This run uses the ASAP7 PDK with modified .lib files. The gates' delay, capacitance and power values were changed, so the results differ from those of the original ASAP7. The other PDK files (.lef, .gds, wire RC) are unchanged.

===== src/rtl/axis_flow_monitor_64.sv =====
// axis_flow_monitor_64: per-flow frame/byte/error counters for a 64-bit AXI-Stream generator output.
// Latency: counters update on the tlast beat edge; the read port returns data one cycle after rd_en.
// Backpressure: none; every valid beat is accepted. Optional macro PAYLOAD_CHECK_EN compiles in the payload byte check.
//
// Ports:
//   clk, rst                  clock, synchronous active-high reset
//   axis_tdata/tkeep/tvalid/tlast  monitored stream (byte 0 = tdata[7:0] = first on the wire)
//   clr                       pulse, zeroes all counters (FSM and frame state untouched)
//   rd_en, rd_addr            counter read: flow*4 + {0 frames, 1 bytes, 2 errors, 3 zero}, 4*N_FLOWS = unmatched
//   rd_data, rd_valid         registered read result, rd_valid pulses for one cycle per read
//   busy                      a frame is in progress
module axis_flow_monitor_64 #(
  parameter int                    N_FLOWS   = 4,
  parameter logic [48*N_FLOWS-1:0] D_MACS    = {48'hABCDEF000001, 48'hABCDEF000002,
                                                48'hABCDEF000003, 48'hABCDEF000004},
  parameter logic [8*N_FLOWS-1:0]  PAYLOADS  = {8'hAA, 8'hBB, 8'hCC, 8'hDD},
  parameter int                    CNT_WIDTH = 32,
  localparam int                   AW        = $clog2(4*N_FLOWS+1)
) (
  input  logic                 clk,
  input  logic                 rst,
  input  logic [63:0]          axis_tdata,
  input  logic [7:0]           axis_tkeep,
  input  logic                 axis_tvalid,
  input  logic                 axis_tlast,
  input  logic                 clr,
  input  logic                 rd_en,
  input  logic [AW-1:0]        rd_addr,
  output logic [CNT_WIDTH-1:0] rd_data,
  output logic                 rd_valid,
  output logic                 busy
);

  localparam int FW    = (N_FLOWS > 1) ? $clog2(N_FLOWS) : 1;
  localparam int SUM_W = ((CNT_WIDTH > 16) ? CNT_WIDTH : 16) + 1;
  localparam logic [CNT_WIDTH-1:0] CMAX = '1;

  typedef enum logic [1:0] {SOF = 2'd0, HDR = 2'd1, BODY = 2'd2} state_t;

  state_t state, state_nxt;

  // Per-frame state
  logic [FW-1:0] flow_id;
  logic          matched;
  logic [15:0]   len_acc;
  logic          ferr;

  // Counters
  logic [CNT_WIDTH-1:0] cnt_frm [N_FLOWS];
  logic [CNT_WIDTH-1:0] cnt_byt [N_FLOWS];
  logic [CNT_WIDTH-1:0] cnt_err [N_FLOWS];
  logic [CNT_WIDTH-1:0] cnt_unm;

  // Beat-level combinational results
  logic [47:0]   mac_in;
  logic          sof_hit;
  logic [FW-1:0] sof_id;
  logic          cur_hit;
  logic [FW-1:0] cur_id;
  logic [3:0]    beat_cnt;
  logic [15:0]   len_now;
  logic          keep_bad;
  logic          ferr_now;
  logic          err_now;
  logic          frame_done;

  function automatic logic [3:0] popcnt8(input logic [7:0] k);
    logic [3:0] c;
    c = '0;
    for (int i = 0; i < 8; i++) c = c + {3'b000, k[i]};
    return c;
  endfunction

  function automatic logic [CNT_WIDTH-1:0] sat_inc(input logic [CNT_WIDTH-1:0] v);
    return (&v) ? v : v + CNT_WIDTH'(1);
  endfunction

  function automatic logic [CNT_WIDTH-1:0] sat_add(input logic [CNT_WIDTH-1:0] v,
                                                    input logic [15:0] a);
    logic [SUM_W-1:0] s;
    s = SUM_W'(v) + SUM_W'(a);
    return (s > SUM_W'(CMAX)) ? CMAX : s[CNT_WIDTH-1:0];
  endfunction

  // ---------------- FSM ----------------
  always_ff @(posedge clk) begin
    if (rst) state <= SOF;
    else     state <= state_nxt;
  end

  always_comb begin
    state_nxt = state;
    if (axis_tvalid) begin
      if (axis_tlast) begin
        state_nxt = SOF;
      end else begin
        case (state)
          SOF:     state_nxt = HDR;
          HDR:     state_nxt = BODY;
          default: state_nxt = BODY;
        endcase
      end
    end
  end

  always_comb begin
    busy = (state != SOF);
  end

  // ---------------- Classification ----------------
  // Destination MAC is the first six wire bytes, most significant first.
  always_comb begin
    mac_in  = {axis_tdata[7:0],   axis_tdata[15:8],  axis_tdata[23:16],
               axis_tdata[31:24], axis_tdata[39:32], axis_tdata[47:40]};
    sof_hit = 1'b0;
    sof_id  = '0;
    // Descending scan so the lowest matching index is the one left standing.
    for (int i = N_FLOWS - 1; i >= 0; i--) begin
      if (mac_in == D_MACS[48*i +: 48]) begin
        sof_hit = 1'b1;
        sof_id  = FW'(i);
      end
    end
  end

  // On the SOF beat the flow comes straight from the comparator so that
  // single-beat frames are classified too.
  assign cur_hit = (state == SOF) ? sof_hit : matched;
  assign cur_id  = (state == SOF) ? sof_id  : flow_id;

  // ---------------- Length and framing ----------------
  always_comb begin
    beat_cnt = popcnt8(axis_tkeep);
    len_now  = ((state == SOF) ? 16'd0 : len_acc) + 16'(beat_cnt);
    if (axis_tlast) begin
      // Last beat keep must be a non-empty run of ones from lane 0.
      keep_bad = (axis_tkeep == 8'h00) || ((axis_tkeep & (axis_tkeep + 8'd1)) != 8'h00);
    end else begin
      keep_bad = (axis_tkeep != 8'hFF);
    end
    ferr_now = ((state == SOF) ? 1'b0 : ferr) | keep_bad | (axis_tlast && (len_now < 16'd14));
  end

`ifdef PAYLOAD_CHECK_EN
  logic       perr;
  logic       perr_now;
  logic       pay_bad;
  logic [7:0] pay_exp;

  // Frame offset 14 onward: lanes 6..7 of the HDR beat and every lane of BODY beats.
  always_comb begin
    pay_exp = PAYLOADS[8*cur_id +: 8];
    pay_bad = 1'b0;
    for (int l = 0; l < 8; l++) begin
      if (axis_tkeep[l] && ((state == BODY) || ((state == HDR) && (l >= 6))) &&
          (axis_tdata[8*l +: 8] != pay_exp)) begin
        pay_bad = 1'b1;
      end
    end
    perr_now = ((state == SOF) ? 1'b0 : perr) | pay_bad;
  end

  always_ff @(posedge clk) begin
    if (rst) begin
      perr <= 1'b0;
    end else if (axis_tvalid) begin
      perr <= axis_tlast ? 1'b0 : perr_now;
    end
  end

  assign err_now = ferr_now | perr_now;
`else
  logic unused_tdata_hi;
  assign unused_tdata_hi = ^axis_tdata[63:48];
  assign err_now = ferr_now;
`endif

  assign frame_done = axis_tvalid && axis_tlast;

  // Frame state is independent of clr: a frame in flight keeps counting.
  always_ff @(posedge clk) begin
    if (rst) begin
      flow_id <= '0;
      matched <= 1'b0;
      len_acc <= '0;
      ferr    <= 1'b0;
    end else if (axis_tvalid) begin
      if (axis_tlast) begin
        len_acc <= '0;
        ferr    <= 1'b0;
      end else begin
        len_acc <= len_now;
        ferr    <= ferr_now;
        if (state == SOF) begin
          flow_id <= sof_id;
          matched <= sof_hit;
        end
      end
    end
  end

  // ---------------- Counters ----------------
  // clr beats a same-cycle frame update, so the completing frame is dropped.
  always_ff @(posedge clk) begin
    if (rst || clr) begin
      for (int i = 0; i < N_FLOWS; i++) begin
        cnt_frm[i] <= '0;
        cnt_byt[i] <= '0;
        cnt_err[i] <= '0;
      end
      cnt_unm <= '0;
    end else if (frame_done) begin
      if (cur_hit) begin
        for (int i = 0; i < N_FLOWS; i++) begin
          if (cur_id == FW'(i)) begin
            cnt_frm[i] <= sat_inc(cnt_frm[i]);
            cnt_byt[i] <= sat_add(cnt_byt[i], len_now);
            if (err_now) cnt_err[i] <= sat_inc(cnt_err[i]);
          end
        end
      end else begin
        cnt_unm <= sat_inc(cnt_unm);
      end
    end
  end

  // ---------------- Read port ----------------
  logic [CNT_WIDTH-1:0] rd_mux;

  always_comb begin
    rd_mux = '0;
    if (int'(rd_addr) == 4*N_FLOWS) begin
      rd_mux = cnt_unm;
    end else begin
      for (int i = 0; i < N_FLOWS; i++) begin
        if (int'(rd_addr[AW-1:2]) == i) begin
          case (rd_addr[1:0])
            2'd0:    rd_mux = cnt_frm[i];
            2'd1:    rd_mux = cnt_byt[i];
            2'd2:    rd_mux = cnt_err[i];
            default: rd_mux = '0;
          endcase
        end
      end
    end
  end

  // Registered from the current counter values, so a read coinciding with
  // an update sees the value from before it.
  always_ff @(posedge clk) begin
    if (rst) begin
      rd_data  <= '0;
      rd_valid <= 1'b0;
    end else begin
      rd_valid <= rd_en;
      if (rd_en) rd_data <= rd_mux;
    end
  end

endmodule


===== config.mk =====
export PLATFORM = asap7
export DESIGN_NAME = axis_flow_monitor_64
export DESIGN_NICKNAME = d
export VERILOG_FILES = /design/src/rtl/axis_flow_monitor_64.sv
export SDC_FILE = /design/constraint.sdc
export NUM_CORES = 1
export LEC_CHECK = 0
export BUFFER_PORTS_ARGS = -buffer_cell BUFx3_ASAP7_75t_R
export CORE_MARGIN = 0.75
export CORE_UTILIZATION = 50
export CORNER = TC
export DETAILED_ROUTE_END_ITERATION = 7
export PLACE_DENSITY = 0.67
export SYNTH_ARGS = -nofsm -noshare
export SYNTH_HDL_FRONTEND = slang
export SYNTH_SLANG_ARGS = --single-unit
export TC_NLDM_LIB_FILES = /design/modified/asap7sc7p5t_AO_RVT_TT_nldm_211120.lib /design/modified/asap7sc7p5t_INVBUF_RVT_TT_nldm_220122.lib /design/modified/asap7sc7p5t_OA_RVT_TT_nldm_211120.lib /design/modified/asap7sc7p5t_SIMPLE_RVT_TT_nldm_211120.lib /design/modified/asap7sc7p5t_SEQ_RVT_TT_nldm_220123.lib
export TNS_END_PERCENT = 10

===== constraint.sdc =====
# times in ps, capacitances in fF
create_clock -name clk -period 1120 [get_ports clk]
set_input_delay 224 -clock clk [delete_from_list [all_inputs] [get_ports clk]]
set_output_delay 224 -clock clk [all_outputs]
set_load 10 [all_outputs]

===== asap7_excerpts/config.mk =====
# Excerpt of asap7/config.mk
# The design's config.mk overrides what is set with ?=.
export DONT_USE_CELLS          = *x1p*_ASAP7* *xp*_ASAP7*
export DONT_USE_CELLS          += SDF* ICG*
export MIN_ROUTING_LAYER       ?= M2
export MIN_CLK_ROUTING_LAYER   ?= M4
export MAX_ROUTING_LAYER       ?= M7

===== asap7_excerpts/tech.lef =====
# Excerpt of asap7/lef/asap7_tech_1x_201209.lef
LAYER M2
  TYPE ROUTING ;
  DIRECTION HORIZONTAL ;
  WIDTH 0.018 ;
  PITCH 0.045 0.036 ;
END M2
LAYER M3
  TYPE ROUTING ;
  DIRECTION VERTICAL ;
  PITCH 0.036 ;
  WIDTH 0.018 ;
END M3
LAYER M4
  TYPE ROUTING ;
  DIRECTION HORIZONTAL ;
  PITCH 0.048 ;
  WIDTH 0.024 ;
END M4
LAYER M5
  TYPE ROUTING ;
  DIRECTION VERTICAL ;
  PITCH 0.048 ;
  WIDTH 0.024 ;
END M5
LAYER M6
  TYPE ROUTING ;
  DIRECTION HORIZONTAL ;
  PITCH 0.064 ;
  WIDTH 0.032 ;
END M6
LAYER M7
  TYPE ROUTING ;
  DIRECTION VERTICAL ;
  PITCH 0.064 ;
  WIDTH 0.032 ;
  TYPE ROUTING ;
  DIRECTION VERTICAL ;
END M7
# Excerpt of asap7/lef/asap7sc7p5t_28_R_1x_220121a.lef
SITE asap7sc7p5t
  CLASS CORE ;
  SIZE 0.054 BY 0.270 ;
END asap7sc7p5t

===== asap7_excerpts/setRC.tcl =====
# Excerpt of asap7/setRC.tcl
# kohm/um and fF/um, for estimates until the routed wires are extracted.
set_layer_rc -layer M2 -resistance 4.62311E-02 -capacitance 1.84542E-01
set_layer_rc -layer M3 -resistance 3.63251E-02 -capacitance 1.53955E-01
set_layer_rc -layer M4 -resistance 2.03083E-02 -capacitance 1.89434E-01
set_layer_rc -layer M5 -resistance 1.93005E-02 -capacitance 1.71593E-01
set_layer_rc -layer M6 -resistance 1.18619E-02 -capacitance 1.76146E-01
set_layer_rc -layer M7 -resistance 1.25311E-02 -capacitance 1.47030E-01
set_wire_rc -signal -resistance 3.23151E-02 -capacitance 1.73323E-01
set_wire_rc -clock -resistance 5.13971E-02 -capacitance 1.44549E-01

===== asap7_excerpts/modified/cells.lib =====
/* modified .lib: these are not the original PDK's values */
/* An excerpt, not the whole library; the values are the modified ones that the flow read. Cells:
   for some kinds of gate, the type with the most total area after synthesis (run 1). It also covers
   part of the worst setup path after layout (run 1). Delay tables are given for some arcs of that
   path, cut to the rows and columns near its slews and loads. Where several tables fit an arc's
   edges, the slowest sets its delay; tables that set no delay on this path are left out. The other
   tables are samples, cut to their first index points. Units and nominal conditions, the same in
   each file, are given once. Other cells, attributes and tables are omitted. */
/* /design/modified/asap7sc7p5t_AO_RVT_TT_nldm_211120.lib (modified) */
library (asap7sc7p5t_AO_RVT_TT_nldm_211120) {
  delay_model : table_lookup;
  capacitive_load_unit (1,ff);
  leakage_power_unit : "1pW";
  time_unit : "1ps";
  voltage_unit : "1V";
  input_threshold_pct_fall : 50;
  input_threshold_pct_rise : 50;
  nom_voltage : 0.7;
  output_threshold_pct_fall : 50;
  output_threshold_pct_rise : 50;
  slew_lower_threshold_pct_fall : 10;
  slew_lower_threshold_pct_rise : 10;
  slew_upper_threshold_pct_fall : 90;
  slew_upper_threshold_pct_rise : 90;
  lu_table_template (delay_template_7x7_x1) {
    variable_1 : input_net_transition;
    variable_2 : total_output_net_capacitance;
  }
  power_lut_template (power_template_7x7_x1) {
    variable_1 : input_transition_time;
    variable_2 : total_output_net_capacitance;
  }
  cell (AO21x1_ASAP7_75t_R) {
    area : 0.08748;
    leakage_power () {
      value : 123.76;
    }
    pin (Y) {
      direction : output;
      function : "(A1 * A2) + (B)";
      max_capacitance : 46.08;
      timing () {
        related_pin : "A2";
        timing_sense : positive_unate;
        timing_type : combinational;
        cell_fall (delay_template_7x7_x1) {
          index_1 ("10, 20, 40");
          index_2 ("0.72, 1.44, 2.88");
          values ( \
            "16.0535, 18.4394, 22.4889", \
            "18.4375, 20.8168, 24.9386", \
            "22.3381, 24.8196, 29.0849" \
          );
        }
      }
      internal_power () {
        related_pin : "B";
        when : "(!A1 * !A2)";
        rise_power (power_template_7x7_x1) {
          index_1 ("5, 10");
          index_2 ("0.72, 1.44, 2.88");
          values ( \
            "0.0636754, 0.0662294, 0.0683204", \
            "0.0610546, 0.0634643, 0.0656321" \
          );
        }
      }
    }
    pin (A1) {
      direction : input;
      capacitance : 0.544905;
      rise_capacitance : 0.544905;
      fall_capacitance : 0.536529;
    }
    pin (A2) {
      direction : input;
      capacitance : 0.55862;
      rise_capacitance : 0.55862;
      fall_capacitance : 0.558218;
    }
    pin (B) {
      direction : input;
      capacitance : 0.559322;
      rise_capacitance : 0.55322;
      fall_capacitance : 0.559322;
    }
  }
}
/* /design/modified/asap7sc7p5t_INVBUF_RVT_TT_nldm_220122.lib (modified) */
library (asap7sc7p5t_INVBUF_RVT_TT_nldm_211120) {
  lu_table_template (delay_template_7x7_x1) {
    variable_1 : input_net_transition;
    variable_2 : total_output_net_capacitance;
  }
  power_lut_template (power_template_7x7_x1) {
    variable_1 : input_transition_time;
    variable_2 : total_output_net_capacitance;
  }
  cell (BUFx2_ASAP7_75t_R) {
    area : 0.0729;
    leakage_power () {
      value : 231.924;
    }
    pin (Y) {
      direction : output;
      function : "A";
      max_capacitance : 92.16;
      internal_power () {
        related_pin : "A";
        rise_power (power_template_7x7_x1) {
          index_1 ("5, 10");
          index_2 ("1.44, 2.88, 5.76");
          values ( \
            "0.172055, 0.180283, 0.187713", \
            "0.168447, 0.175991, 0.184405" \
          );
        }
      }
    }
    pin (A) {
      direction : input;
      capacitance : 0.368653;
      rise_capacitance : 0.368653;
      fall_capacitance : 0.368619;
    }
  }
  cell (BUFx6f_ASAP7_75t_R) {
    area : 0.1458;
    pin (Y) {
      direction : output;
      function : "A";
      max_capacitance : 184.32;
      timing () {
        related_pin : "A";
        timing_sense : positive_unate;
        timing_type : combinational;
        cell_rise (delay_template_7x7_x1) {
          index_1 ("20, 40, 80");
          index_2 ("2.88, 5.76");
          values ( \
            "14.9914, 16.8205", \
            "18.7798, 20.6649", \
            "23.9455, 25.9191" \
          );
        }
      }
    }
    pin (A) {
      direction : input;
      capacitance : 0.82998;
      rise_capacitance : 0.829166;
      fall_capacitance : 0.82998;
    }
  }
  cell (INVx1_ASAP7_75t_R) {
    area : 0.04374;
    leakage_power () {
      value : 51.1588;
    }
    pin (Y) {
      direction : output;
      function : "!A";
      max_capacitance : 46.08;
      timing () {
        related_pin : "A";
        timing_sense : negative_unate;
        timing_type : combinational;
        cell_rise (delay_template_7x7_x1) {
          index_1 ("10, 20, 40, 80");
          index_2 ("0.72, 1.44");
          values ( \
            "7.65544, 10.222", \
            "10.202, 13.4364", \
            "13.8071, 18.2148", \
            "18.5537, 24.7485" \
          );
        }
      }
    }
    pin (A) {
      direction : input;
      capacitance : 0.446348;
      rise_capacitance : 0.446348;
      fall_capacitance : 0.446146;
    }
  }
}
/* /design/modified/asap7sc7p5t_OA_RVT_TT_nldm_211120.lib (modified) */
library (asap7sc7p5t_OA_RVT_TT_nldm_211120) {
  lu_table_template (delay_template_7x7_x1) {
    variable_1 : input_net_transition;
    variable_2 : total_output_net_capacitance;
  }
  cell (OA211x2_ASAP7_75t_R) {
    area : 0.11664;
    pin (Y) {
      direction : output;
      function : "(A1 * B * C) + (A2 * B * C)";
      max_capacitance : 92.16;
      timing () {
        related_pin : "A1";
        timing_sense : positive_unate;
        timing_type : combinational;
        cell_fall (delay_template_7x7_x1) {
          index_1 ("5, 10, 20");
          index_2 ("1.44, 2.88");
          values ( \
            "41.2019, 46.352", \
            "42.7748, 47.8863", \
            "45.8202, 50.9587" \
          );
        }
      }
    }
    pin (A1) {
      direction : input;
      capacitance : 0.375831;
      rise_capacitance : 0.372005;
      fall_capacitance : 0.375831;
    }
    pin (A2) {
      direction : input;
      capacitance : 0.398019;
      rise_capacitance : 0.397821;
      fall_capacitance : 0.398019;
    }
    pin (B) {
      direction : input;
      capacitance : 0.303235;
      rise_capacitance : 0.303235;
      fall_capacitance : 0.298413;
    }
    pin (C) {
      direction : input;
      capacitance : 0.31143;
      rise_capacitance : 0.31143;
      fall_capacitance : 0.304809;
    }
  }
  cell (OA22x2_ASAP7_75t_R) {
    area : 0.1458;
    leakage_power () {
      value : 181.291;
    }
    pin (Y) {
      direction : output;
      function : "(A1 * B1) + (A1 * B2) + (A2 * B1) + (A2 * B2)";
      max_capacitance : 92.16;
    }
    pin (A1) {
      direction : input;
      capacitance : 0.421371;
      rise_capacitance : 0.416244;
      fall_capacitance : 0.421371;
    }
    pin (A2) {
      direction : input;
      capacitance : 0.451115;
      rise_capacitance : 0.451115;
      fall_capacitance : 0.450663;
    }
    pin (B1) {
      direction : input;
      capacitance : 0.385117;
      rise_capacitance : 0.385055;
      fall_capacitance : 0.385117;
    }
    pin (B2) {
      direction : input;
      capacitance : 0.427087;
      rise_capacitance : 0.427087;
      fall_capacitance : 0.421853;
    }
  }
}
/* /design/modified/asap7sc7p5t_SIMPLE_RVT_TT_nldm_211120.lib (modified) */
library (asap7sc7p5t_SIMPLE_RVT_TT_nldm_211120) {
  lu_table_template (delay_template_7x7_x1) {
    variable_1 : input_net_transition;
    variable_2 : total_output_net_capacitance;
  }
  cell (AND2x2_ASAP7_75t_R) {
    area : 0.08748;
    leakage_power () {
      value : 136.305;
    }
    pin (Y) {
      direction : output;
      function : "(A * B)";
      max_capacitance : 92.16;
    }
    pin (A) {
      direction : input;
      capacitance : 0.318995;
      rise_capacitance : 0.318995;
      fall_capacitance : 0.310268;
    }
    pin (B) {
      direction : input;
      capacitance : 0.347373;
      rise_capacitance : 0.347176;
      fall_capacitance : 0.347373;
    }
  }
  cell (AND5x1_ASAP7_75t_R) {
    area : 0.11664;
    pin (Y) {
      direction : output;
      function : "(A * B * C * D * E)";
      max_capacitance : 368.64;
      timing () {
        related_pin : "A";
        timing_sense : positive_unate;
        timing_type : combinational;
        cell_rise (delay_template_7x7_x1) {
          index_1 ("10, 20, 40");
          index_2 ("5.76, 11.52");
          values ( \
            "65.7235, 93.2398", \
            "68.4235, 95.9787", \
            "74.67, 102.244" \
          );
        }
      }
    }
    pin (A) {
      direction : input;
      capacitance : 0.3402;
      rise_capacitance : 0.338938;
      fall_capacitance : 0.3402;
    }
    pin (B) {
      direction : input;
      capacitance : 0.308657;
      rise_capacitance : 0.308657;
      fall_capacitance : 0.301607;
    }
    pin (C) {
      direction : input;
      capacitance : 0.308044;
      rise_capacitance : 0.308044;
      fall_capacitance : 0.300225;
    }
    pin (D) {
      direction : input;
      capacitance : 0.308994;
      rise_capacitance : 0.308994;
      fall_capacitance : 0.300476;
    }
    pin (E) {
      direction : input;
      capacitance : 0.333316;
      rise_capacitance : 0.333316;
      fall_capacitance : 0.324136;
    }
  }
  cell (FAx1_ASAP7_75t_R) {
    area : 0.20412;
    pin (CON) {
      direction : output;
      function : "(!A * !B) + (!A * !CI) + (!B * !CI)";
      max_capacitance : 46.08;
    }
    pin (SN) {
      direction : output;
      function : "(A * B * !CI) + (A * !B * CI) + (!A * B * CI) + (!A * !B * !CI)";
      max_capacitance : 46.08;
      timing () {
        related_pin : "CON";
        timing_sense : negative_unate;
        timing_type : combinational_rise;
        when : "(!A * !B * CI)";
        cell_rise (delay_template_7x7_x1) {
          index_1 ("40, 80, 160");
          index_2 ("0.72, 1.44");
          values ( \
            "25.629, 32.2157", \
            "33.8366, 43.078", \
            "44.9362, 57.2371" \
          );
        }
      }
    }
    pin (A) {
      direction : input;
      capacitance : 1.33368;
      rise_capacitance : 1.331;
      fall_capacitance : 1.33368;
    }
    pin (B) {
      direction : input;
      capacitance : 1.4576;
      rise_capacitance : 1.45698;
      fall_capacitance : 1.4576;
    }
    pin (CI) {
      direction : input;
      capacitance : 1.09096;
      rise_capacitance : 1.08938;
      fall_capacitance : 1.09096;
    }
  }
  cell (MAJx2_ASAP7_75t_R) {
    area : 0.13122;
    leakage_power () {
      value : 330.357;
    }
    pin (Y) {
      direction : output;
      function : "(A * B) + (A * C) + (B * C)";
      max_capacitance : 92.16;
    }
    pin (A) {
      direction : input;
      capacitance : 0.436261;
      rise_capacitance : 0.435995;
      fall_capacitance : 0.436261;
    }
    pin (B) {
      direction : input;
      capacitance : 0.823228;
      rise_capacitance : 0.816702;
      fall_capacitance : 0.823228;
    }
    pin (C) {
      direction : input;
      capacitance : 0.700077;
      rise_capacitance : 0.700077;
      fall_capacitance : 0.69947;
    }
  }
  cell (NAND2x1_ASAP7_75t_R) {
    area : 0.08748;
    leakage_power () {
      value : 106.746;
    }
    pin (Y) {
      direction : output;
      function : "(!A) + (!B)";
      max_capacitance : 46.08;
      timing () {
        related_pin : "A";
        timing_sense : negative_unate;
        timing_type : combinational;
        cell_rise (delay_template_7x7_x1) {
          index_1 ("5, 10, 20");
          index_2 ("0.72, 1.44");
          values ( \
            "10.3771, 13.3413", \
            "12.0925, 15.154", \
            "15.7507, 18.7545" \
          );
        }
      }
    }
    pin (A) {
      direction : input;
      capacitance : 0.910968;
      rise_capacitance : 0.910968;
      fall_capacitance : 0.877653;
    }
    pin (B) {
      direction : input;
      capacitance : 0.911105;
      rise_capacitance : 0.909736;
      fall_capacitance : 0.911105;
    }
  }
  cell (NOR2x1_ASAP7_75t_R) {
    area : 0.08748;
    leakage_power () {
      value : 122.274;
    }
    pin (Y) {
      direction : output;
      function : "(!A * !B)";
      max_capacitance : 46.08;
      timing () {
        related_pin : "A";
        timing_sense : negative_unate;
        timing_type : combinational;
        cell_rise (delay_template_7x7_x1) {
          index_1 ("5, 10");
          index_2 ("0.72, 1.44");
          values ( \
            "7.40693, 9.64603", \
            "8.60691, 10.8637" \
          );
        }
      }
    }
    pin (A) {
      direction : input;
      capacitance : 0.670911;
      rise_capacitance : 0.645708;
      fall_capacitance : 0.670911;
    }
    pin (B) {
      direction : input;
      capacitance : 0.681511;
      rise_capacitance : 0.681511;
      fall_capacitance : 0.679856;
    }
  }
  cell (OR3x1_ASAP7_75t_R) {
    area : 0.08748;
    leakage_power () {
      value : 151.143;
    }
    pin (Y) {
      direction : output;
      function : "(A) + (B) + (C)";
      max_capacitance : 46.08;
      timing () {
        related_pin : "B";
        timing_sense : positive_unate;
        timing_type : combinational;
        cell_rise (delay_template_7x7_x1) {
          index_1 ("10, 20");
          index_2 ("0.72, 1.44, 2.88");
          values ( \
            "19.2994, 23.1044, 30.3461", \
            "23.0595, 26.891, 34.151" \
          );
        }
      }
    }
    pin (A) {
      direction : input;
      capacitance : 0.485037;
      rise_capacitance : 0.485037;
      fall_capacitance : 0.483318;
    }
    pin (B) {
      direction : input;
      capacitance : 0.453511;
      rise_capacitance : 0.444229;
      fall_capacitance : 0.453511;
    }
    pin (C) {
      direction : input;
      capacitance : 0.453745;
      rise_capacitance : 0.443598;
      fall_capacitance : 0.453745;
    }
  }
  cell (XNOR2x2_ASAP7_75t_R) {
    area : 0.16038;
    leakage_power () {
      value : 364.267;
    }
    pin (Y) {
      direction : output;
      function : "(A * B) + (!A * !B)";
      max_capacitance : 92.16;
      timing () {
        related_pin : "B";
        timing_sense : positive_unate;
        timing_type : combinational;
        when : "A";
        cell_fall (delay_template_7x7_x1) {
          index_1 ("20, 40");
          index_2 ("1.44, 2.88");
          values ( \
            "29.8218, 33.4497", \
            "34.4441, 38.0622" \
          );
        }
      }
    }
    pin (A) {
      direction : input;
      capacitance : 0.700312;
      rise_capacitance : 0.697243;
      fall_capacitance : 0.700312;
    }
    pin (B) {
      direction : input;
      capacitance : 0.677051;
      rise_capacitance : 0.677051;
      fall_capacitance : 0.601754;
    }
  }
}
/* /design/modified/asap7sc7p5t_SEQ_RVT_TT_nldm_220123.lib (modified) */
library (asap7sc7p5t_SEQ_RVT_TT_nldm_220123) {
  lu_table_template (delay_template_7x7) {
    variable_1 : input_net_transition;
    variable_2 : total_output_net_capacitance;
  }
  power_lut_template (passive_power_template_7x1) {
    variable_1 : input_transition_time;
  }
  cell (DFFHQNx1_ASAP7_75t_R) {
    area : 0.2916;
    leakage_power () {
      value : 227.44;
    }
    pin (QN) {
      direction : output;
      function : "IQN";
      max_capacitance : 46.08;
      timing () {
        related_pin : "CLK";
        timing_sense : non_unate;
        timing_type : rising_edge;
        cell_rise (delay_template_7x7) {
          index_1 ("5, 10");
          index_2 ("0.72, 1.44");
          values ( \
            "50.6364, 55.8992", \
            "52.5002, 57.7689" \
          );
        }
      }
    }
    pin (CLK) {
      direction : input;
      capacitance : 0.460494;
      rise_capacitance : 0.460233;
      fall_capacitance : 0.460494;
      internal_power () {
        when : "(!D * !QN)";
        fall_power (passive_power_template_7x1) {
          index_1 ("5, 10, 20");
          values ( \
            "0.579575, 0.576109, 0.570151" \
          );
        }
      }
    }
    pin (D) {
      direction : input;
      capacitance : 0.542057;
      rise_capacitance : 0.542057;
      fall_capacitance : 0.539035;
    }
    ff (IQN,IQNN) {
      clocked_on : "CLK";
      next_state : "!D";
    }
  }
}

The following results are with the modified .lib, not the original.
== Word level (Yosys, flattened, before mapping) ==
Memories as Yosys holds them, arrays and structs flattened.
Index checks and enable logic that the tools add are counted.
Word-level totals
  bits in writable memories: 384
  ROM bits: 0
  bits in latches: 0
  memories kept: 3
  output and inout bits: 34
  register bits: 87
  bits of input ports: 83
Memory list
  cnt_byt: words 4, width 32, rd ports 4, clocked after memory_dff 0, write ports 4, line 50  | logic [CNT_WIDTH-1:0] cnt_byt [N_FLOWS];
  cnt_err: words 4, width 32, rd ports 4, clocked after memory_dff 0, write ports 4, line 51  | logic [CNT_WIDTH-1:0] cnt_err [N_FLOWS];
  cnt_frm: words 4, width 32, rd ports 4, clocked after memory_dff 0, write ports 4, line 49  | logic [CNT_WIDTH-1:0] cnt_frm [N_FLOWS];
Operators by class
  $mul: 0
  bitwise operators: 18
  reductions and logical operators: 22
  $lt $le $gt $ge: 5
  eq/ne operators: 14
  divide/modulo/power cells: 0
  muxes and demuxes: 93
  shift operators: 0
  add/subtract/negate cells: 22
Operators by type and width (number)
  32-bit two-way mux: 29
  32-bit case mux with 3 select lines: 4
  32-bit by 1-bit adder with 32-bit output (second input constant): 9
  32-bit AND reduction: 9
  48-bit == test (second input constant): 4
  32-bit by 16-bit adder with 33-bit output: 4
  33-bit by 32-bit > comparator with 1-bit output (second input constant): 4
  1-bit two-way mux: 51
  16-bit two-way mux: 2
  16-bit by 4-bit adder with 16-bit output: 1
  4-bit by 1-bit adder with 4-bit output: 4
  16-bit by 4-bit less-than comparator with 1-bit output (second input constant): 1
  2-bit two-way mux: 7
  1-bit OR: 14
  8-bit by 1-bit adder with 8-bit output (second input constant): 1
  8-bit bitwise AND: 1
  8-bit zero test: 1
  8-bit inequality test (second input constant): 1
  8-bit nonzero test: 1
  2-bit == test (second input constant): 3
  3-bit == test (second input constant): 2
  2-bit zero test: 3
  5-bit == test (second input constant): 1
  3-bit by 1-bit adder with 4-bit output: 1
  other kinds (11): 16

== Depth between registers and ports, before layout ==
Gate-level depths: netlist (run 1).
  depth in word-level cells: 18
  gate-level depth with buffers: 27
  gate-level depth less buffers: 23

== Worst setup path before layout (run 1) ==
No wires, ideal clock.
  path kind: input to register
  from: input axis_tkeep[3]
  to: memory cnt_byt[0][15]
  arrival time: 1174.8 ps
  stages: 24
  setup time: 5.2 ps
  buffers on the path: 2
  path slack: -60.0 ps
  cells stage by stage: INVx1 -> FAx1 -> INVx1 -> FAx1 -> FAx1 -> FAx1 -> FAx1 -> FAx1 -> INVx1 -> FAx1 -> BUFx2 -> AND5x1 -> AND3x1 -> OR3x1 -> AO32x1 -> AOI211x1 -> OA221x2 -> OR3x1 -> AO21x1 -> OA211x2 -> XNOR2x2 -> OR3x1 -> OA211x2 -> BUFx2
RTL lines
  start, declared: line 23  | input logic [7:0] axis_tkeep,
  end, declared: line 50

== The excerpt's cells in the synthesized netlist (run 1) ==
Instances and area
  DFFHQNx1: number 471, total area 137.344 µm²
  BUFx2: number 485, total area 35.356 µm²
  AO21x1: number 304, total area 26.594 µm²
  AND2x2: number 263, total area 23.007 µm²
  OR3x1: number 249, total area 21.783 µm²
  OA22x2: number 137, total area 19.975 µm²
  NAND2x1: number 172, total area 15.047 µm²
  OA211x2: number 119, total area 13.880 µm²
  XNOR2x2: number 86, total area 13.793 µm²
  NOR2x1: number 105, total area 9.185 µm²
  INVx1: number 190, total area 8.311 µm²
  MAJx2: number 40, total area 5.249 µm²
  FAx1: number 13, total area 2.654 µm²
  AND5x1: number 10, total area 1.166 µm²
  types not in the excerpt (27): number 1252, total area 145.188 µm²
  all cells: number 3896, total area 478.530 µm²

== Cell delays on the worst setup path of the routed design (run 1) ==
With extracted wires. A load is pins plus wire; the timer also models wire resistance, so a delay can differ from the table's value at that load.
Start of the path
  path kind: input to register
  arrival at the input port: 224.0 ps
Arcs
  BUFx3: timing arc A to Y, edge in and out rise to rise, input wire delay 0.0 ps, input slew 0.1 ps, load 1.66 fF, cell delay 10.6 ps
  INVx1: timing arc A to Y, edge in and out rise to fall, input wire delay 0.2 ps, input slew 7.2 ps, load 2.50 fF, cell delay 11.0 ps
  FAx1: timing arc CI to CON, edge in and out fall to rise, input wire delay 0.1 ps, input slew 17.3 ps, load 0.86 fF, cell delay 27.6 ps
  FAx1: timing arc CON to SN, edge in and out rise to fall, input wire delay 0.0 ps, input slew 43.0 ps, load 0.48 fF, cell delay 20.1 ps
  INVx1: timing arc A to Y, edge in and out fall to rise, input wire delay 0.0 ps, input slew 25.7 ps, load 1.12 fF, cell delay 13.2 ps
  FAx1: timing arc CI to SN, edge in and out rise to fall, input wire delay 0.1 ps, input slew 14.8 ps, load 1.25 fF, cell delay 58.2 ps
  FAx1: timing arc CI to SN, edge in and out fall to rise, input wire delay 0.1 ps, input slew 49.1 ps, load 1.23 fF, cell delay 65.9 ps
  FAx1: timing arc CI to CON, edge in and out rise to fall, input wire delay 0.1 ps, input slew 61.8 ps, load 2.01 fF, cell delay 45.4 ps
  FAx1: timing arc CON to SN, edge in and out fall to rise, input wire delay 0.0 ps, input slew 55.5 ps, load 1.26 fF, cell delay 34.4 ps
  BUFx6f: timing arc A to Y, edge in and out rise to rise, input wire delay 0.2 ps, input slew 62.8 ps, load 4.71 fF, cell delay 22.4 ps
  INVx1: timing arc A to Y, edge in and out rise to fall, input wire delay 2.2 ps, input slew 12.4 ps, load 1.70 fF, cell delay 10.3 ps
  OR2x2: timing arc B to Y, edge in and out fall to fall, input wire delay 0.2 ps, input slew 13.0 ps, load 4.02 fF, cell delay 37.6 ps
  [... 4 more ...]
  AND5x1: timing arc A to Y, edge in and out rise to rise, input wire delay 1.8 ps, input slew 12.5 ps, load 0.88 fF, cell delay 43.1 ps
  AND3x1: timing arc C to Y, edge in and out rise to rise, input wire delay 0.1 ps, input slew 22.7 ps, load 0.49 fF, cell delay 29.5 ps
  OR3x1: timing arc B to Y, edge in and out rise to rise, input wire delay 0.0 ps, input slew 13.5 ps, load 0.96 fF, cell delay 21.9 ps
  AO32x1: timing arc B1 to Y, edge in and out rise to rise, input wire delay 0.1 ps, input slew 14.8 ps, load 2.32 fF, cell delay 26.6 ps
  AOI211x1: timing arc B to Y, edge in and out rise to fall, input wire delay 0.5 ps, input slew 21.9 ps, load 3.38 fF, cell delay 17.8 ps
  OA221x2: timing arc B1 to Y, edge in and out fall to fall, input wire delay 0.9 ps, input slew 43.3 ps, load 0.69 fF, cell delay 50.5 ps
  OR3x1: timing arc A to Y, edge in and out fall to fall, input wire delay 0.1 ps, input slew 15.2 ps, load 2.63 fF, cell delay 45.4 ps
  AO21x1: timing arc A2 to Y, edge in and out fall to fall, input wire delay 0.4 ps, input slew 31.4 ps, load 1.51 fF, cell delay 23.2 ps
  OA211x2: timing arc A1 to Y, edge in and out fall to fall, input wire delay 0.2 ps, input slew 12.3 ps, load 1.55 fF, cell delay 43.8 ps
  XNOR2x2: timing arc B to Y, edge in and out fall to fall, input wire delay 0.3 ps, input slew 20.5 ps, load 1.61 fF, cell delay 30.3 ps
  OR3x1: timing arc C to Y, edge in and out fall to fall, input wire delay 0.1 ps, input slew 12.6 ps, load 0.39 fF, cell delay 34.7 ps
  OA211x2: timing arc B to Y, edge in and out fall to fall, input wire delay 0.0 ps, input slew 13.1 ps, load 0.62 fF, cell delay 46.2 ps
End of the path
  arrival time: 1112.7 ps
  data required time: 1172.5 ps
  path slack: 59.8 ps

The following results are with the modified .lib, not the original.
==> results of run 1 <==
[kinds of logic after synthesis]
logic type / Yosys count
fa+ha+maj: 53
xor+xnor: 144
simple gates: 1404
compound gates: 1148
buf+inv: 676
flops: 471
[worst min path at each step]
stage | startpoint | endpoint | slack (ps) | cells past startpoint
floorplan | cnt_err[1][9] | cnt_err[1][9] | 52 | 1
detailed placement | cnt_err[1][9] | cnt_err[1][9] | 56 | 1
finish | cnt_err[2][13] | cnt_err[2][13] | 56 | 1
global route | cnt_err[2][13] | cnt_err[2][13] | 57 | 1
global placement | cnt_err[1][22] | cnt_err[1][22] | 55 | 1
CTS | cnt_err[1][22] | cnt_err[1][22] | 56 | 1
[placed cells by master, fill, tap and decap left out, types with 26 or more instances in the layout]
| cell | count |
|---|---|
| DFFHQNx1 | 471 |
| INVx1 | 197 |
| BUFx16f | 34 |
| AND4x1 | 26 |
| AOI211x1 | 42 |
| OAI21x1 | 155 |
| NAND2x1 | 172 |
| NOR2x1 | 105 |
| XNOR2x2 | 86 |
| AND2x2 | 263 |
| AND3x1 | 221 |
| OR4x1 | 135 |
| BUFx3 | 100 |
| OR2x2 | 145 |
| OR5x1 | 58 |
| BUFx6f | 77 |
| XOR2x2 | 58 |
| AO21x1 | 304 |
| OA22x2 | 137 |
| OR3x1 | 249 |
| AOI21x1 | 67 |
| OA211x2 | 119 |
| OA21x2 | 174 |
| OA222x2 | 32 |
| MAJx2 | 40 |
[sequential cells by signal (all words and copies together) (netlist names)]
name      count
cnt_err     128
matched       1
ferr          1
cnt_byt     128
state         2
flow_id       2
rd_valid      1
rd_data      32
cnt_unm      32
cnt_frm     128
len_acc      16
[per-layer routing]
| layer | vias to the layer above | global-route usage, % | share of wire [%] |
|---|---|---|---|
| M7 | - | 0 | 0 |
| M1 | 13240 | - | - |
| M4 | 166 | 3.125 | 12 |
| M2 | 19820 | 32.11 | 38 |
| M5 | 2 | 1.717 | 1.8 |
| M6 | 0 | 0 | 0 |
| M3 | 2217 | 27.15 | 49 |
[layout make-up]
class | instances | area, um^2 | area share (%)
inverter | 190 | 8.340 | 1.718
tap | 286 | 8.340 | 1.718
sequential | 471 | 137.3 | 28.29
multi-input combinational | 2749 | 297.4 | 61.26
timing repair buffer | 177 | 19.97 | 4.114
clock inverter | 28 | 2.318 | 0.4775
clock buffer | 39 | 11.78 | 2.426
[power breakdown]
group | internal (mW) | switching (mW) | leakage, nW
registers | 0.518 | 0.00676 | 102
logic | 0.0527 | 0.0722 | 414
clock network | 0.229 | 0.183 | 33.5
[worst max-delay path, stage by stage]
cell	delay [ps]
BUFx3	11
INVx1	11
FAx1	48
INVx1	13
FAx1	58
FAx1	66
FAx1	80
BUFx6f	22
INVx1	10
OR2x2	38
FAx1	34
INVx1	21
FAx1	33
BUFx6f	21
AND5x1	43
AND3x1	30
OR3x1	22
AO32x1	27
AOI211x1	18
OA221x2	50
OR3x1	45
AO21x1	23
OA211x2	44
XNOR2x2	30
OR3x1	35
OA211x2	46
[through the flow]
| step | cells | total power [mW] | setup TNS [ps] |
|---|---|---|---|
| 5_1_grt | 3940 | 1.085 | 0 |
| 3_3_place_gp | 3873 | 0.6605 | 0 |
| 2_1_floorplan | 3896 | 0.6253 | -282.7 |
| 4_1_cts | 3940 | 1.064 | 0 |
| 6_report | 3940 | 1.062 | 0 |
| 3_5_place_dp | 3873 | 0.6606 | 0 |
==> summary.md, run 1 <==
| Metric | Value |
|---|---|
| Status | `finished, final reports clean` |
| DP Area | `about 470 um^2` |
| HPWL Detailed | `8.844 mm` |
| Hold slack | `55.69 ps` |
| First-pass iteration count of the detailed router | `5` |
| Gp weighted congestion | `0.6088` |
| Fin nets | `3722` |
| Routed Antenna Nets | `0` |
| H-tree depth | `2` |
| Top-area cell type share of the netlist area | `28.70%` |
| Final Slew Violations | `0` |
| Setup Buffers After CTS | `0` |
| Count leader, synth | `BUFx2` |
| Reg2reg start | `state[0]` |
| Final hold vios | `0` |
| Cell variety after synth | `41` |
| Chip Width | `approximately 32 um` |
| Simple-Gate Fraction of Synth Area | `between 20% and 30%` |
| Non-Filler Cell Area, Final | `485.5 um^2` |
| Post-synthesis compound-gate area fraction | `28.80%` |
| First-pass GRT wire length | `17.51 mm` |
| Worst Skew | `8.387 ps` |
| Clock Pin Slew Worst Setup and Hold Paths | `10 ps` |
| Via count | `35450` |
| Clk Latency, worst-skew pair | `between 60 and 70 ps` |
| Worst setup endpoint | `cnt_byt[0][15]` |
| Crit path capture type | `register` |
| FF-to-FF End | `cnt_byt[0][15]` |
| Detailed-routing wirelength on M2 | `4.515 mm` |
| Post-CTS Hold Buffers | `0` |
| DRC Markers | `0` |
| Mapped Cells | `3896` |
| Area leader, netlist | `DFFHQNx1` |
| I/O pins | `117` |
| Worst slew margin | `10.18%` |
| Die height | `32.44 um` |
| Pre-CTS setup slack | `1.417 ps` |
| Top cells by area, synth | `DFFHQNx1 (29%), BUFx2 (7.4%), AO21x1 (5.6%)` |
| Ys async rst share | `0%` |
| CTS tree | `done` |
| Setup slack after layout | `59.82 ps` |
| Sink Count | `approximately 470` |
| Combinational family with the most area after synthesis | `compound AO/OA/AOI/OAI gates` |
| Fin crit share | `94.66%` |
| Pin count of the biggest net entering global routing | `131` |
| Final setup viols | `0` |
| Flip-flop and latch count after synthesis | `between 400 and 500` |
| Sequential-to-total area share from yosys stat | `28.70%` |
| Adder-Cell Fraction of Synth Area | `1.651%` |
| Antenna diodes | `0` |
| CP required | `1172 ps` |
| Layout area overhead | `1.459%` |
| Root Driver | `BUFx8` |
| Worst Tran Pin Value | `287.4 ps` |
| Resize count post-CTS | `0` |
| Global-route usage over all layers | `13.23%` |
| WL final | `11.96 mm` |
| Mapped Avg Cell Area | `0.1228 um^2` |
| DR WL M4 | `1.376 mm` |
| Die Footprint | `about 1100 um^2` |
| Critical path type | `in2reg` |
| Syn_nets | `about 4000` |
| Post-synth top cells | `BUFx2 (485), DFFHQNx1 (471), AO21x1 (304), AND2x2 (263), OR3x1 (249)` |
| Total CTS buffers | `37` |
| Peak supply drop | `between 0.9 and 1 mV` |
| # fillers | `4915` |
| Lkg Pwr | `~550 nW` |
| Util after Layout | `51.07%` |
| Starting density of the core | `between 50% and 60%` |
| Startpoint types | `input pin` |
| Buffers on Ports | `100` |
| Vias in the first global route | `30060` |
| Fraction of synthesized cell area in xor and xnor cells | `4.826%` |
| Syn Std Cell Area | `roughly 480 um^2` |
| Power per cell area | `2188 nW/um^2` |
| Max-cap violation count | `0` |
| Drt initial violations | `983` |
| Congestion Overflow GR | `0` |
| Wirelength per Cell | `about 3 um` |
| R2R setup slack | `206 ps` |
| CP max FO | `9` |
| Crit. Startpoint | `axis_tkeep[3]` |
| Yosys warning count | `1` |
| R2R cell count | `24` |
| Fmax | `943.2 MHz` |
| M3 Wirelength | `5.851 mm` |
| WP data arrival | `around 1100 ps` |
| Cell row count | `around 110` |
| Number of vias per cell | `8.998` |
| Tmin final | `1060 ps` |
| Hold/Removal Path Class | `reg2reg` |
| Share of cells above drive strength 1 | `36.67%` |
| Clk buf depth | `3` |
| Core area | `950.7 um^2` |
| Top FF cell, synth | `DFFHQNx1` |
| Unrepaired setup endpoints after global routing | `false` |
No activity file was read; power rests on OpenSTA's default activity.
==> run 2, diff against run 1 <==
--- a/config.mk
+++ b/config.mk
@@ -11,6 +11,7 @@
 export CORNER = TC
 export DETAILED_ROUTE_END_ITERATION = 7
 export PLACE_DENSITY = 0.67
+export RECOVER_POWER = 50
 export SYNTH_ARGS = -nofsm -noshare
 export SYNTH_HDL_FRONTEND = slang
 export SYNTH_SLANG_ARGS = --single-unit
The following results are with the modified .lib, not the original.
==> run 2 against run 1 <==
  * The flow now finishes with violations (slew limit)
  * Die area unchanged
  * Largest power group unchanged
  * Non-clock buffer count did not move
  * Largest cell class unchanged
  * Worst setup slack got worse by 1.7 ps
  * Cell area shrank 0.41%
  * Utilization down 0.21 points
  * Via count barely moved
  * Global-route usage stayed put
  * Total power shrank 0.22%
==> summary.md, run 2 (same netlist as run 1, synthesis figures left out) <==
| Metric | Value |
|---|---|
| Peak supply drop | `0.9972 mV (+0.53%)` |
| Congestion Overflow GR | `0 (unchanged)` |
| I/O pins | `117 (unchanged)` |
| Critical path type | `in2reg` |
| Layout area overhead | `1.048%` |
| Non-Filler Cell Area, Final | `483.5 um^2 (-0.41%)` |
| Dpl cells | `3873 (unchanged)` |
| DP Area | `471.4 um^2 (unchanged)` |
| Top flop regs | `cnt_byt x128, cnt_err x128, cnt_frm x128` |
| First-pass iteration count of the detailed router | `4 (-1)` |
| Lkg Pwr | `539.0 nW (-2.0%)` |
| Core area | `950.7 um^2 (unchanged)` |
| WL final | `11.96 mm (about the same)` |
| Clk buf depth | `3 (unchanged)` |
| CP max FO | `9 (unchanged)` |
| Worst Tran Pin Value | `395.5 ps (+108.1 ps)` |
| Post-Layout Cell Count | `3940 (unchanged)` |
| Most common cell after layout, fill and taps aside | `DFFHQNx1` |
| Tmin final | `1062 ps (+1.656 ps)` |
| WP data arrival | `1115 ps (+2 ps)` |
| Global-route usage over all layers | `13.23% (unchanged)` |
| Clock Pin Slew Worst Setup and Hold Paths | `10 ps (about the same)` |
| HPWL Detailed | `8.844 mm (unchanged)` |
| Startpoint types | `input pin` |
| Final setup viols | `0 (unchanged)` |
| Failing checks | `slew limit` |
| Cell row count | `114 (unchanged)` |
| Die height | `32.44 um (unchanged)` |
| Starting density of the core | `50.33% (unchanged)` |
| Worst Skew | `8.468 ps (+0.08032 ps)` |
| Share of cells above drive strength 1 | `36.67% (unchanged)` |
| Number of vias per cell | `9.005 (about the same)` |
| Worst slew margin | `-23.59% (-34 points)` |
| DRC Markers | `0 (unchanged)` |
| Status | `finished with violations` |
| Wirelength per Cell | `3.036 um (about the same)` |
| Setup Buffers After CTS | `0 (unchanged)` |
| Fin nets | `3722 (unchanged)` |
| Util after Layout | `50.86% (-0.21 points)` |
| Die Footprint | `1052 um^2 (unchanged)` |
| Fin Setup TNS | `0 ps (unchanged)` |
| Fmax | `941.8 MHz (-0.16%)` |
| Pre-CTS setup slack | `1.417 ps (unchanged)` |
| Setup slack after layout | `58.17 ps (-1.655 ps)` |
| Post-CTS Hold Buffers | `0 (unchanged)` |
| Hold/Removal Path Class | `reg2reg` |
| Most frequent cells in the layout | `DFFHQNx1 (471), AO21x1 (304), AND2x2 (263)` |
| Pin count of the biggest net entering global routing | `131 (unchanged)` |
| Power per cell area | `2192 nW/um^2 (+0.18%)` |
| CP required | `1173 ps (about the same)` |
| Resize count post-CTS | `0 (unchanged)` |
| First-pass GRT wire length | `17.51 mm (unchanged)` |
| Final Slew Violations | `237 (+237)` |
| Root Driver | `BUFx8` |
| Routed Antenna Nets | `0 (unchanged)` |
| Crit path capture type | `register` |
| Total design power | `1.060 mW (-0.22%)` |
| Via count | `35480 (+0.082%)` |
| Gp weighted congestion | `0.6088 (unchanged)` |
| H-tree depth | `2 (unchanged)` |
| Clk Latency, worst-skew pair | `68 ps (about the same)` |
| Antenna diodes | `0 (unchanged)` |
| Buffers on Ports | `100 (unchanged)` |
| Fin crit share | `94.81% (+0.15 points)` |
| Max-cap violation count | `0 (unchanged)` |
| Drt initial violations | `996 (+1.3%)` |
| Final hold vios | `0 (unchanged)` |
| Total CTS buffers | `37 (unchanged)` |
| Chip Width | `32.44 um (unchanged)` |
| CTS tree | `done` |
| Hold slack | `55.73 ps (+0.03800 ps)` |
| Sink Count | `471 (unchanged)` |
| Unrepaired setup endpoints after global routing | `false` |
| Vias in the first global route | `30060 (unchanged)` |
-- run 2: cell type report --
type,count,area (um^2)
flip-flops and latches,471,137.3
well taps,286,8.340
repair buffers,177,18.01
fillers,4944,467.2
clock inverters,28,2.318
clock buffers,39,11.78
inverters,190,8.340
multi-input cells,2749,297.4
-- run 2: worst paths after layout --
check	from	to	depth (start not counted)	slack, ps
worst min-delay path	cnt_err[2][13]	cnt_err[2][13]	1	56
worst max-delay path	axis_tkeep[3]	cnt_byt[0][15]	26	58
worst min register to register	cnt_err[2][13]	cnt_err[2][13]	1	56
worst max register to register	state[0]	cnt_byt[0][15]	24	206
-- run 2: per-layer routing --
metal	GRT usage [%]	wire, um	vias to the layer above
M2	32.11	4530	19850
M3	27.15	5854	2205
M6	0	0	0
M7	0	0	-
M4	3.125	1359	179
M1	-	-	13240
M5	1.717	216	4
-- run 2: critical path: stages --
cell	delay, ps
BUFx2	12
INVx1	12
FAx1	48
INVx1	13
FAx1	58
FAx1	66
FAx1	80
BUFx6f	22
INVx1	10
OR2x2	38
FAx1	34
INVx1	21
FAx1	33
BUFx6f	21
AND5x1	43
AND3x1	30
OR3x1	22
AO32x1	26
AOI211x1	18
OA221x2	51
OR3x1	45
AO21x1	23
OA211x2	44
XNOR2x2	30
OR3x1	35
OA211x2	46
-- run 2: where the power goes --
group	internal [mW]	switching [mW]
clock network	0.229	0.183
logic	0.0504	0.0721
registers	0.518	0.00675
